`config.mk`:
```
export PLATFORM = ihp-sg13g2
export DESIGN_NAME = cia_eclk_ctrl_flat
export DESIGN_NICKNAME = d
export VERILOG_FILES = /design/src/rtl/cia_eclk_ctrl_if.sv /design/src/rtl/cia_eclk_ctrl.sv /design/src/flat_wrapper.sv
export SDC_FILE = /design/constraint.sdc
export NUM_CORES = 1
export LEC_CHECK = 0
export BUFFER_PORTS_ARGS = -buffer_cell sg13g2_buf_2
export CAP_MARGIN = 30
export CORE_AREA = 25 25 102 105
export CTS_BUF_LIST = sg13g2_buf_8
export CTS_CLUSTER_SIZE = 7
export DETAILED_ROUTE_END_ITERATION = 8
export DIE_AREA = 0 0 127 130
export HOLD_SLACK_MARGIN = 0.08
export PLACE_DENSITY = 0.75
export REMOVE_ABC_BUFFERS = 1
export SETUP_SLACK_MARGIN = 0.4
export SYNTH_ARGS = -nofsm -noshare
export SYNTH_HDL_FRONTEND = slang
export SYNTH_SLANG_ARGS = --single-unit
```
`constraint.sdc`:
```
create_clock -name clk_28 -period 2 [get_ports clk_28]
set_input_delay 0.6 -clock clk_28 [delete_from_list [all_inputs] [get_ports clk_28]]
set_output_delay 0.6 -clock clk_28 [all_outputs]
set_load 0.1 [all_outputs]
```
`src/rtl/cia_eclk_ctrl_if.sv`:
```
// Bundles the requester handshake, E-clock phase enables and the CIA port.
// The master side is the requester/clock environment; the slave side is the controller.
interface cia_eclk_ctrl_if #(
    parameter int unsigned AW = 4,
    parameter int unsigned DW = 8
);
    logic            clk7_en;
    logic [9:0]      eclk;
    logic [1:0]      req;
    logic [1:0]      req_we;
    logic [2*AW-1:0] req_addr;
    logic [2*DW-1:0] req_wdata;
    logic [1:0]      ack;
    logic [DW-1:0]   rdata;
    logic            busy;
    logic            cia_sel;
    logic            cia_we;
    logic [AW-1:0]   cia_addr;
    logic [DW-1:0]   cia_wdata;
    logic [DW-1:0]   cia_rdata;

    modport master (
        output clk7_en, eclk, req, req_we, req_addr, req_wdata, cia_rdata,
        input  ack, rdata, busy, cia_sel, cia_we, cia_addr, cia_wdata
    );

    modport slave (
        input  clk7_en, eclk, req, req_we, req_addr, req_wdata, cia_rdata,
        output ack, rdata, busy, cia_sel, cia_we, cia_addr, cia_wdata
    );
endinterface

```
`src/rtl/cia_eclk_ctrl.sv`:
```
// Round-robin arbiter and 6800-style cycle sequencer for one CIA port,
// launching at E phase E_START and completing at E phase E_STROBE.
module cia_eclk_ctrl #(
    parameter int unsigned AW       = 4,
    parameter int unsigned DW       = 8,
    parameter int unsigned E_START  = 2,
    parameter int unsigned E_STROBE = 9
) (
    input  logic              clk_28,
    input  logic              rst,
    cia_eclk_ctrl_if.slave    bus
);

    typedef enum logic [1:0] {
        IDLE   = 2'd0,
        WAIT_E = 2'd1,
        ACTIVE = 2'd2,
        DONE   = 2'd3
    } state_t;

    state_t          r_state;
    logic            r_grant;
    logic            r_last;
    logic [1:0]      r_ack;
    logic [DW-1:0]   r_rdata;
    logic            r_busy;
    logic            r_cia_sel;
    logic            r_cia_we;
    logic [AW-1:0]   r_cia_addr;
    logic [DW-1:0]   r_cia_wdata;

    logic            w_eclk_valid;
    logic            w_p_start;
    logic            w_p_strobe;
    logic            w_pick;
    logic [AW-1:0]   w_pick_addr;
    logic [DW-1:0]   w_pick_wdata;

    // A malformed (non one-hot) E phase vector never produces a phase event.
    assign w_eclk_valid = $onehot(bus.eclk);
    assign w_p_start    = bus.clk7_en & bus.eclk[E_START]  & w_eclk_valid;
    assign w_p_strobe   = bus.clk7_en & bus.eclk[E_STROBE] & w_eclk_valid;

    assign w_pick       = (bus.req == 2'b11) ? ~r_last : bus.req[1];
    assign w_pick_addr  = w_pick ? bus.req_addr[2*AW-1:AW]  : bus.req_addr[AW-1:0];
    assign w_pick_wdata = w_pick ? bus.req_wdata[2*DW-1:DW] : bus.req_wdata[DW-1:0];

    always_ff @(posedge clk_28 or posedge rst) begin
        if (rst) begin
            r_state     <= IDLE;
            r_grant     <= 1'b0;
            r_last      <= 1'b1;
            r_ack       <= 2'b00;
            r_rdata     <= '0;
            r_busy      <= 1'b0;
            r_cia_sel   <= 1'b0;
            r_cia_we    <= 1'b0;
            r_cia_addr  <= '0;
            r_cia_wdata <= '0;
        end else begin
            r_ack <= 2'b00;
            case (r_state)
                IDLE: begin
                    if (|bus.req) begin
                        r_grant     <= w_pick;
                        r_cia_we    <= bus.req_we[w_pick];
                        r_cia_addr  <= w_pick_addr;
                        r_cia_wdata <= w_pick_wdata;
                        r_busy      <= 1'b1;
                        r_state     <= WAIT_E;
                    end
                end
                WAIT_E: begin
                    if (w_p_start) begin
                        r_cia_sel <= 1'b1;
                        r_state   <= ACTIVE;
                    end
                end
                ACTIVE: begin
                    if (w_p_strobe) begin
                        if (!r_cia_we) begin
                            r_rdata <= bus.cia_rdata;
                        end
                        r_cia_sel <= 1'b0;
                        r_state   <= DONE;
                    end
                end
                DONE: begin
                    // The ack lands in the IDLE cycle that follows, two cycles after the strobe phase.
                    r_ack    <= r_grant ? 2'b10 : 2'b01;
                    r_last   <= r_grant;
                    r_cia_we <= 1'b0;
                    r_busy   <= 1'b0;
                    r_state  <= IDLE;
                end
                default: begin
                    r_state <= IDLE;
                end
            endcase
        end
    end

    assign bus.ack       = r_ack;
    assign bus.rdata     = r_rdata;
    assign bus.busy      = r_busy;
    assign bus.cia_sel   = r_cia_sel;
    assign bus.cia_we    = r_cia_we;
    assign bus.cia_addr  = r_cia_addr;
    assign bus.cia_wdata = r_cia_wdata;

endmodule

```
`src/flat_wrapper.sv`:
```
// flat-port wrapper written by rule: the top's interface ports become plain ports
module cia_eclk_ctrl_flat 
#(
    parameter int unsigned AW       = 4,
    parameter int unsigned DW       = 8,
    parameter int unsigned E_START  = 2,
    parameter int unsigned E_STROBE = 9
)
  (clk_28, rst, bus_clk7_en, bus_eclk, bus_req, bus_req_we, bus_req_addr, bus_req_wdata, bus_cia_rdata, bus_ack, bus_rdata, bus_busy, bus_cia_sel, bus_cia_we, bus_cia_addr, bus_cia_wdata);
  cia_eclk_ctrl_if #(.AW(AW), .DW(DW)) bus_i ();
  input  logic clk_28;
  input  logic rst;
  input wire logic [$bits(bus_i.clk7_en)-1:0] bus_clk7_en;
  input wire logic [$bits(bus_i.eclk)-1:0] bus_eclk;
  input wire logic [$bits(bus_i.req)-1:0] bus_req;
  input wire logic [$bits(bus_i.req_we)-1:0] bus_req_we;
  input wire logic [$bits(bus_i.req_addr)-1:0] bus_req_addr;
  input wire logic [$bits(bus_i.req_wdata)-1:0] bus_req_wdata;
  input wire logic [$bits(bus_i.cia_rdata)-1:0] bus_cia_rdata;
  output wire logic [$bits(bus_i.ack)-1:0] bus_ack;
  output wire logic [$bits(bus_i.rdata)-1:0] bus_rdata;
  output wire logic [$bits(bus_i.busy)-1:0] bus_busy;
  output wire logic [$bits(bus_i.cia_sel)-1:0] bus_cia_sel;
  output wire logic [$bits(bus_i.cia_we)-1:0] bus_cia_we;
  output wire logic [$bits(bus_i.cia_addr)-1:0] bus_cia_addr;
  output wire logic [$bits(bus_i.cia_wdata)-1:0] bus_cia_wdata;
  assign bus_i.clk7_en = bus_clk7_en;
  assign bus_i.eclk = bus_eclk;
  assign bus_i.req = bus_req;
  assign bus_i.req_we = bus_req_we;
  assign bus_i.req_addr = bus_req_addr;
  assign bus_i.req_wdata = bus_req_wdata;
  assign bus_i.cia_rdata = bus_cia_rdata;
  assign bus_ack = bus_i.ack;
  assign bus_rdata = bus_i.rdata;
  assign bus_busy = bus_i.busy;
  assign bus_cia_sel = bus_i.cia_sel;
  assign bus_cia_we = bus_i.cia_we;
  assign bus_cia_addr = bus_i.cia_addr;
  assign bus_cia_wdata = bus_i.cia_wdata;
  cia_eclk_ctrl #(.AW(AW), .DW(DW), .E_START(E_START), .E_STROBE(E_STROBE)) u_core (.clk_28(clk_28), .rst(rst), .bus(bus_i));
endmodule
```
==> results of run 1 <==
-- logic make-up after synthesis --
family | after synthesis | share of synthesized area, %
flip-flops | 29 | 55.93
XOR/XNOR | 7 | 4.000
AO/OA/AOI/OAI | 13 | 5.496
buffers and inverters | 8 | 2.286
AND/OR/NAND/NOR | 22 | 8.715
multiplexers | 33 | 23.57
-- worst paths after layout --
| kind | from | end |
|---|---|---|
| min | u_core.r_grant$_DFFE_PP0P_ | u_core.bus.ack[0]$_DFF_PP0_ |
| max reg2reg | u_core.r_state[1]$_DFFE_PP0P_ | u_core.bus.cia_wdata[7]$_DFFE_PP0P_ |
| min in group asynchronous | rst | u_core.bus.cia_we$_DFFE_PP0P_ |
| max in group asynchronous | rst | u_core.bus.cia_wdata[1]$_DFFE_PP0P_ |
| max | bus_eclk[2] | u_core.bus.rdata[6]$_DFFE_PP0P_ |
| min reg2reg | u_core.r_grant$_DFFE_PP0P_ | u_core.bus.ack[0]$_DFF_PP0_ |
-- what timing repair did --
item | CTS | global route
setup buffers | 0 | 1
pin swaps | 0 | 1
setup endpoints to repair | 8 | 8
endpoints found under the hold margin | 0 | 0
resized for setup | 1 | 1
-- area by class of cell --
cell class                      instances  area share [%]
Sequential cell                        29           40.89
Timing Repair Buffer                   83           21.36
Clock buffer                            9           6.110
Multi-Input combinational cell         75           30.55
Clock inverter                          3          0.4700
Inverter                                4          0.6266
-- state kept, by name (all words and copies together), names as in the netlist --
register,flops
u_core.r_state,2
u_core.bus.cia_addr,4
u_core.bus.cia_we,1
u_core.bus.ack,2
u_core.bus.rdata,8
u_core.r_grant,1
u_core.bus.cia_wdata,8
u_core.bus.cia_sel,1
u_core.bus.busy,1
u_core.r_last,1
-- synthesized netlist by cell type (2+ instances only) --
cell type  instances  area [µm²]
or2_1              2       18.14
xor2_1             6       87.09
o21ai_1            5       45.36
dfrbpq_1          29        1421
inv_1              4       21.77
and4_1             3       43.55
buf_1              3       21.77
nand2b_1           2       18.14
and3_1             2       25.40
a21o_1             3       38.10
a22oi_1            3       32.55
nor2_1             2       14.52
mux2_1            33       598.8
nand2_1            5       36.29
nor2b_1            2       18.14
-- power by group --
group | switching (W) | internal (W)
clock | 0.000164 | 0.000333
sequential | 0.0000565 | 0.00101
combinational | 0.000634 | 0.000216
-- routing by layer --
layer | part of all wire [%] | global-route usage, % | vias to the layer above
Metal2 | 62 | 14.84 | 525
Metal4 | 0.70 | 0 | 0
Metal5 | 0 | 0 | -
Metal3 | 37 | 6.924 | 14
Metal1 | - | - | 602
-- through the flow --
stage	worst slack [ps]	power [W]	util [%]	instance area [µm²]
detailed placement	198.0	0.001925	56.01	3231
floorplan	221.3	0.001721	-	2504
global route	431.7	0.002495	60.22	3475
CTS	422.8	0.002429	60.00	3462
finish	505.5	0.002413	60.22	3475
global placement	288.5	0.001907	56.01	3231
==> results.cfg, run 1 <==
[finish]
fillers = 307
diodes = 0
finalNonFillerCells = 203
seq_area_um2 = 1421
multi_input_area_um2 = 1061
layout-drive-gt1-share_pct = 41.87
finish.net_count = 251
syn_to_final_growth_pct = 36.79
layout_commonest_cell = buf_2
layout_common_cells = buf_2, mux2_1, dfrbpq_1

[clocking]
worstSkewPairLatency_ps = 160
holdBufCountCts = 0
cts_tree = done
htree_levels = 3
cts_buffers = 9
cts_max_path_buffers = 2
clock_sinks = 29
cts_root_buf = buf_8
clk_pin_slew_worst_paths_ps = 20

[power]
vdd_ir_drop_max_uv = 3210
p_leak_nw = 166.5
powerDensity_nw_per_um2 = 694.3

[sta]
setup_viol = 0
rsz0062_at_grt = false
slew_headroom_pct = 90.94
hold_viol = 0
skew_ps = 0.8172
fmax_mhz = 669.1
drv_fanout = 0
fin_tns_setup_ps = 0
fin_hold_ws_ps = 284.0
fin_crit_sh_pct = 74.73
tightest_slew_ps = 227.1
min_period_ps = 1495
finalMaxSlewViolations = 0

[drt]
drt_first_pass_iters = 4
drtIter0Drc = 88
dr_wl_metal4_um = 44
wl_um = 6318
vias_per_cell = 5.621
drc_errors = 0
metal2_length_um = 3916
drtAntennaViolNets = 0
routedWlPerCell_um = 31.12
metal3_length_um = 2358
vias = 1141

[global_routing]
grt_overflow = 0
grt_pass1_wl_um = 9093
grt_pass1_vias = 1201
grtUsageTotal_pct = 5.239
grt_start_max_net_pins = 9
antenna_found_initial = 0

[flow_run]
drv_cap = 0

[worst_setup_path]
required_ps = 2040
path_max_fanout = 8
cpPeakStageDelay_ps = 180
reg2reg_slack_ps = 920
path_cells = buf_2 -> xor2_1 -> o21ai_1 -> and3_1 -> nand4_1 -> buf_4 -> mux2_1
cpMaxStageDelayCell = and3_1
crit_family = simple AND/OR/NAND/NOR gates
path_buf_inv = 2
cp.depth = 7
cp.arrival_ps = 1540
critical_path_class = input pin to register
critPathCaptureType = register
r2r_cells = 4
critPathLaunchType = input pin

[synthesis]
syn_area_um2 = 2540
post_synth.cell_area_avg_um2 = 22.68
ys_warn_count = 1
netlist_instances = 112
seq_area_frac_synth_pct = 55.93
synth.distinct_cells = 23
synth-seq-cells = 29
ys.flop_type = dfrbpq_1

[die]
die-width_um = 127
tap_cells = 0
core.rowCount = 20
core_area_um2 = 5770
die-area_um2 = 16510
die_y_um = 130
start_util_pct = 44.03
ios = 74

[place]
placedCellCount = 190
place_congestion = 0.5606
port_buffers = 73
place_hpwl_um = 5302

[outcome]
outcome = complete, no violations

[worst_hold_path]
hold_path_depth = 1
min_path_type = register to register
Note: power is estimated with default switching activity, not from simulation.
==> run 2: changes to the inputs <==
--- a/config.mk
+++ b/config.mk
@@ -5,15 +5,16 @@
 export SDC_FILE = /design/constraint.sdc
 export NUM_CORES = 1
 export LEC_CHECK = 0
+export ABC_AREA = 1
 export BUFFER_PORTS_ARGS = -buffer_cell sg13g2_buf_2
 export CAP_MARGIN = 30
-export CORE_AREA = 25 25 102 105
+export CORE_AREA = 25 25 104 107
 export CTS_BUF_LIST = sg13g2_buf_8
 export CTS_CLUSTER_SIZE = 7
 export DETAILED_ROUTE_END_ITERATION = 8
-export DIE_AREA = 0 0 127 130
+export DIE_AREA = 0 0 129 132
 export HOLD_SLACK_MARGIN = 0.08
-export PLACE_DENSITY = 0.75
+export PLACE_DENSITY = 0.78
 export REMOVE_ABC_BUFFERS = 1
 export SETUP_SLACK_MARGIN = 0.4
 export SYNTH_ARGS = -nofsm -noshare
==> constraint.sdc (replaced) <==
create_clock -name clk_28 -period 1.2 [get_ports clk_28]
set_input_delay 0.36 -clock clk_28 [delete_from_list [all_inputs] [get_ports clk_28]]
set_output_delay 0.36 -clock clk_28 [all_outputs]
set_load 0.1 [all_outputs]
==> run 2 against run 1 <==
Compared with the run above:
- the run now ends with setup timing unresolved
- global-route usage up 2.1 points
- sequential cell count did not move
- area after synthesis up 6.2%
- worst hold slack better by 40 ps
- die area increased by 3.1%
- clock power is 80% higher
- cell area is 57% higher
- critical path type unchanged
- combinational power increased to 3.5 times the previous value
==> results.cfg, run 2 <==
[worst_hold_path]
min_path_type = register to register

[drt]
drc_errors = 0
metal2_length_um = 6369
drt_first_pass_iters = 4
drtAntennaViolNets = 0
routedWlPerCell_um = 36.74
vias = 1991
metal3_length_um = 4224
drtIter0Drc = 158
wl_um = 11570
vias_per_cell = 6.321
dr_wl_metal4_um = 978

[clocking]
holdBufCountCts = 0
cts_buffers = 9
htree_levels = 3
clk_pin_slew_worst_paths_ps = 30
cts_root_buf = buf_8
clock_sinks = 29
worstSkewPairLatency_ps = 170
cts_max_path_buffers = 2
cts_tree = done

[sta]
finalWorstSetupSlack_ps = -100.8
hold_viol = 0
min_period_ps = 1301
drv_fanout = 0
fin_hold_ws_ps = 323.7
skew_ps = 4.794
slew_headroom_pct = 91.95
tightest_slew_ps = 201.9
rsz0062_at_grt = true
setup_viol = 11
fin_tns_setup_ps = -504.3
finalMaxSlewViolations = 0
fin_crit_sh_pct = 108.4
fmax_mhz = 768.8

[global_routing]
grt_overflow = 0
grt_start_max_net_pins = 9
grt_pass1_wl_um = 13010
grtUsageTotal_pct = 7.301
grt_pass1_vias = 1767
antenna_found_initial = 0

[synthesis]
ys.flop_type = dfrbpq_1
syn_area_um2 = 2698
netlist_instances = 177
synth_top_cell_by_area = dfrbpq_1
synth-seq-cells = 29
post_synth.cell_area_avg_um2 = 15.24
ys_warn_count = 1
synth_top_cell_area_share_pct = 52.67
yosys-top-cells-area = dfrbpq_1, nand2_1, a22oi_1
yosysMostFrequentCell = nand2_1
seq_area_frac_synth_pct = 52.67
synth_common_cells = nand2_1, dfrbpq_1, inv_1
synth.distinct_cells = 22

[worst_setup_path]
cpMaxStageDelayCell = xnor2_1
cpPeakStageDelay_ps = 140
path_common_cell = nand2_1
path_max_fanout = 8
path_cells = buf_16 -> xnor2_1 -> nand3_1 -> nand2_1 -> nand2_1 -> nor2_2 -> buf_2 -> buf_8 -> buf_1 -> nand4_1 -> nand2_1
critical_path_class = input pin to register
critPathCaptureType = register
reg2reg_slack_ps = 130
required_ps = 1250
path_buf_inv = 4
crit_family = simple AND/OR/NAND/NOR gates
critPathLaunchType = input pin
cp.arrival_ps = 1350

[die]
die_y_um = 132
core_area_um2 = 6211
ios = 74
start_util_pct = 43.44
die-area_um2 = 17030
die-width_um = 129
core.rowCount = 21
tap_cells = 0

[place]
placedCellCount = 271
place_hpwl_um = 5452
dpl_worst_slack_ps = -109.3
place_congestion = 0.4974
port_buffers = 73

[finish]
diodes = 0
finalNonFillerCells = 315
syn_to_final_growth_pct = 102.2
layout_commonest_cell = buf_2
layout-drive-gt1-share_pct = 55.56
finish.net_count = 363
finish.utilization_pct = 87.82
layout_common_cells = buf_2, nand2_1, buf_1
fillers = 154

[power]
comb_power_share_pct = 50.5
swShare_pct = 35.31
p_switching_w = 0.002072
vdd_ir_drop_max_uv = 5680
p_leak_nw = 133.7
p_int_w = 0.003795
powerDensity_nw_per_um2 = 1076
seq_power_share_pct = 34.3
pwr-share-clk_pct = 15.2

[outcome]
outcome = finished, violations left
violations = setup timing

[flow_run]
drv_cap = 0
==> run 2: worst reg2reg max path, delay by kind of cell, from the launching register on <==
kind	cells	stage delay [ps]
AO/OA/AOI/OAI	2	150
buffers and inverters	6	420
flip-flops	1	200
AND/OR/NAND/NOR	2	170
==> run 2: stage by stage <==
stage                     area (µm²)  total power (W)
after floorplan                 2620         0.002989
after global placement          3516         0.003400
after detailed placement        3516         0.003421
after CTS                       4952         0.005161
after global routing            5454         0.006025
final                           5454         0.005867
==> run 2: path summary, 6_finish.rpt <==
path / startpoint / endpoint / depth (start not counted)
worst max-delay path: bus_eclk[0] / u_core.bus.rdata[1]$_DFFE_PP0P_ / 11
min in group asynchronous: rst / u_core.bus.ack[0]$_DFF_PP0_ / 2
max in group asynchronous: rst / u_core.bus.rdata[7]$_DFFE_PP0P_ / 3
worst min register to register: u_core.r_last$_DFFE_PP1P_ / u_core.r_last$_DFFE_PP1P_ / 1
worst min-delay path: u_core.r_last$_DFFE_PP1P_ / u_core.r_last$_DFFE_PP1P_ / 1
worst max register to register: u_core.r_state[1]$_DFFE_PP0P_ / u_core.bus.cia_we$_DFFE_PP0P_ / 10
==> run 2: area by class of cell <==
| type | count | area [µm²] | share of cell area [%] |
|---|---|---|---|
| clock buffer | 9 | 212.3 | 3.892 |
| sequential | 29 | 1470 | 26.95 |
| inverter | 21 | 130.6 | 2.395 |
| clock inverter | 3 | 16.33 | 0.2994 |
| timing repair buffer | 133 | 2402 | 44.05 |
| multi-input combinational | 120 | 1223 | 22.42 |
==> run 2: logic make-up (layout without fill, tap and decap cells) <==
group	after synthesis	after routing	share of synthesized area, %
AND/OR/NAND/NOR	80	80	24.01
AO/OA/AOI/OAI	32	32	11.82
flip-flops	29	29	52.67
buffers and inverters	28	166	7.197
XOR/XNOR	8	8	4.305
==> run 2: what timing repair did <==
item,CTS,global route
setup buffers,22,10
gates resized for setup,133,47
gates cloned,0,0
hold endpoints to repair,0,0
endpoints found under the setup margin,59,64
pin swaps,17,25
==> run 2: metal layers <==
metal   track usage, %  part of all wire, %  vias up
Metal5               0                    0        -
Metal4          0.8304                  8.5        0
Metal3           9.260                   37      131
Metal2           20.33                   55      977
Metal1               -                    -      883
==> run 2: power by group through the flow <==
stage	Combinational, W	Clock [W]	Sequential (W)
floorplan	0.000348	0	0.00264
global placement	0.00161	0	0.00179
detailed placement	0.00162	0	0.00180
CTS	0.00239	0.000845	0.00192
global route	0.00306	0.000935	0.00203
finish	0.00296	0.000894	0.00201
==> run 3: changes to the inputs <==
--- a/config.mk
+++ b/config.mk
@@ -8,13 +8,15 @@
 export ABC_AREA = 1
 export BUFFER_PORTS_ARGS = -buffer_cell sg13g2_buf_2
 export CAP_MARGIN = 30
-export CORE_AREA = 25 25 104 107
-export CTS_BUF_LIST = sg13g2_buf_8
+export CORE_AREA = 25 25 106 109
+export CTS_BUF_LIST = sg13g2_buf_16
 export CTS_CLUSTER_SIZE = 7
 export DETAILED_ROUTE_END_ITERATION = 8
-export DIE_AREA = 0 0 129 132
+export DIE_AREA = 0 0 131 134
+export GPL_ROUTABILITY_DRIVEN = 0
 export HOLD_SLACK_MARGIN = 0.08
-export PLACE_DENSITY = 0.78
+export PLACE_DENSITY = 0.74
+export RECOVER_POWER = 50
 export REMOVE_ABC_BUFFERS = 1
 export SETUP_SLACK_MARGIN = 0.4
 export SYNTH_ARGS = -nofsm -noshare
==> run 3 against run 2 <==
Compared with the run above:
- the flow still finishes with violations (setup timing)
- cell area is 1.8% higher
- worst hold slack got worse by 32 ps
- utilization is 0.59 points lower
- clock power grew 67%
- first-iteration DRC count fell by 18%
- critical path depth down 1
- setup slack improved by 48 ps
- register-to-register slack got worse by 20 ps
- fmax grew 3.8%
- die area is 3.1% higher
- combinational power about the same
==> results.cfg, run 3 (same netlist as run 2, synthesis figures left out) <==
[outcome]
outcome = finished, violations left
violations = setup timing

[global_routing]
grt_overflow = 0
grt_pass1_wl_um = 12840
antenna_found_initial = 0
grt_pass1_vias = 1716
grtUsageTotal_pct = 6.851
grt_start_max_net_pins = 9

[die]
core_area_um2 = 6363
die-area_um2 = 17550
core.rowCount = 21
start_util_pct = 42.40
die_y_um = 134
ios = 74
tap_cells = 0
die-width_um = 131

[clocking]
cts_root_buf = buf_16
holdBufCountCts = 0
worstSkewPairLatency_ps = 160
htree_levels = 3
cts_buffers = 9
clk_pin_slew_worst_paths_ps = 20
cts_tree = done
clock_sinks = 29
cts_max_path_buffers = 2

[sta]
setup_viol = 8
hold_viol = 0
fmax_mhz = 797.9
finalMaxSlewViolations = 0
fin_hold_ws_ps = 291.5
rsz0062_at_grt = true
fin_crit_sh_pct = 104.4
finalWorstSetupSlack_ps = -53.27
skew_ps = 1.952
slew_headroom_pct = 93.06
min_period_ps = 1253
tightest_slew_ps = 174.0
drv_fanout = 0

[finish]
layout_common_cells = buf_2, nand2_1, buf_1
finish.net_count = 359
layout_commonest_cell = buf_2
syn_to_final_growth_pct = 105.7
diodes = 0
layout-drive-gt1-share_pct = 52.73
design_area_um2 = 5550

[drt]
wl_um = 10710
drtIter0Drc = 130
drc_errors = 0
metal2_length_um = 6118
drt_first_pass_iters = 4
metal3_length_um = 3662
vias_per_cell = 5.929
dr_wl_metal4_um = 932
routedWlPerCell_um = 34.45
vias = 1844
drtAntennaViolNets = 0

[place]
port_buffers = 73
placed_area_um2 = 3496
place_hpwl_um = 5536

[flow_run]
drv_cap = 0

[worst_setup_path]
critPathLaunchType = input pin
path_max_fanout = 8
required_ps = 1230
critical_path_class = input pin to register
critPathCaptureType = register
cp.arrival_ps = 1280

[power]
p_leak_nw = 140.8
vdd_ir_drop_max_uv = 8316
powerDensity_nw_per_um2 = 1165

[worst_hold_path]
min_path_type = register to register
[run 3: cell count changes in the layout (fill, tap and decap cells not counted)]
cell and change:
nand2_1 +6, a21oi_1 -1, buf_16 +6, nand2_2 -6
buf_1 +3, buf_8 -4, inv_4 -1, buf_4 -1
inv_2 +1, buf_2 -8, nor2_2 +1, a21oi_2 +1
nor2_1 -1
[run 3: final timing paths]
kind / from / endpoint / slack (ps) / cells after the start
max reg2reg: u_core.r_state[1]$_DFFE_PP0P_ / u_core.bus.cia_wdata[4]$_DFFE_PP0P_ / 110 / 8
max: bus_eclk[8] / u_core.bus.rdata[7]$_DFFE_PP0P_ / -50 / 10
max in group asynchronous: rst / u_core.bus.busy$_DFFE_PP0P_ / 450 / 3
min in group asynchronous: rst / u_core.bus.cia_wdata[6]$_DFFE_PP0P_ / 520 / 2
min reg2reg: u_core.r_grant$_DFFE_PP0P_ / u_core.bus.ack[0]$_DFF_PP0_ / 290 / 1
min: u_core.r_grant$_DFFE_PP0P_ / u_core.bus.ack[0]$_DFF_PP0_ / 290 / 1
[run 3: per-layer routing]
layer   part of all wire [%]  global-route usage, %
Metal2                    57                  20.55
Metal3                    34                  8.332
Metal4                   8.7                 0.1319
Metal5                     0                      0
[run 3: layout make-up]
cell class	count	area, µm²
clock inverter	3	16.33
timing repair buffer	129	2319
clock buffer	9	408.2
fill	161	812.9
inverter	21	127.0
sequential	29	1470
multi-input combinational	120	1210
[run 3: through the flow]
stage	std cells	utilization [%]	total power (W)	TNS (ps)	setup slack (ps)
floorplan	170	-	0.002989	-2150	-163.8
global placement	268	54.95	0.003403	-617.5	-65.84
detailed placement	268	54.95	0.003432	-1161	-119.3
CTS	300	77.82	0.005807	0	54.15
global route	311	87.23	0.006636	-918.6	-136.5
finish	311	87.23	0.006468	-168.7	-53.27
[run 3: critical path: stages]
cell	delay [ps]
buf_8	60
xnor2_1	150
nor2_2	80
nor2_2	50
nand3_1	90
nor2_2	120
nand3_1	130
buf_4	130
nand2_1	40
nand2_1	70
[run 3: where the power goes]
part           total, W  internal [W]  switching [W]
sequential      0.00201       0.00176       0.000248
combinational   0.00297       0.00148        0.00149
clock           0.00149       0.00109       0.000391
[run 3: repair_timing]
item	4_1_cts	5_1_grt
endpoints found under the setup margin	59	51
setup buffers	20	11
gates resized for setup	120	44
pin swaps	15	18
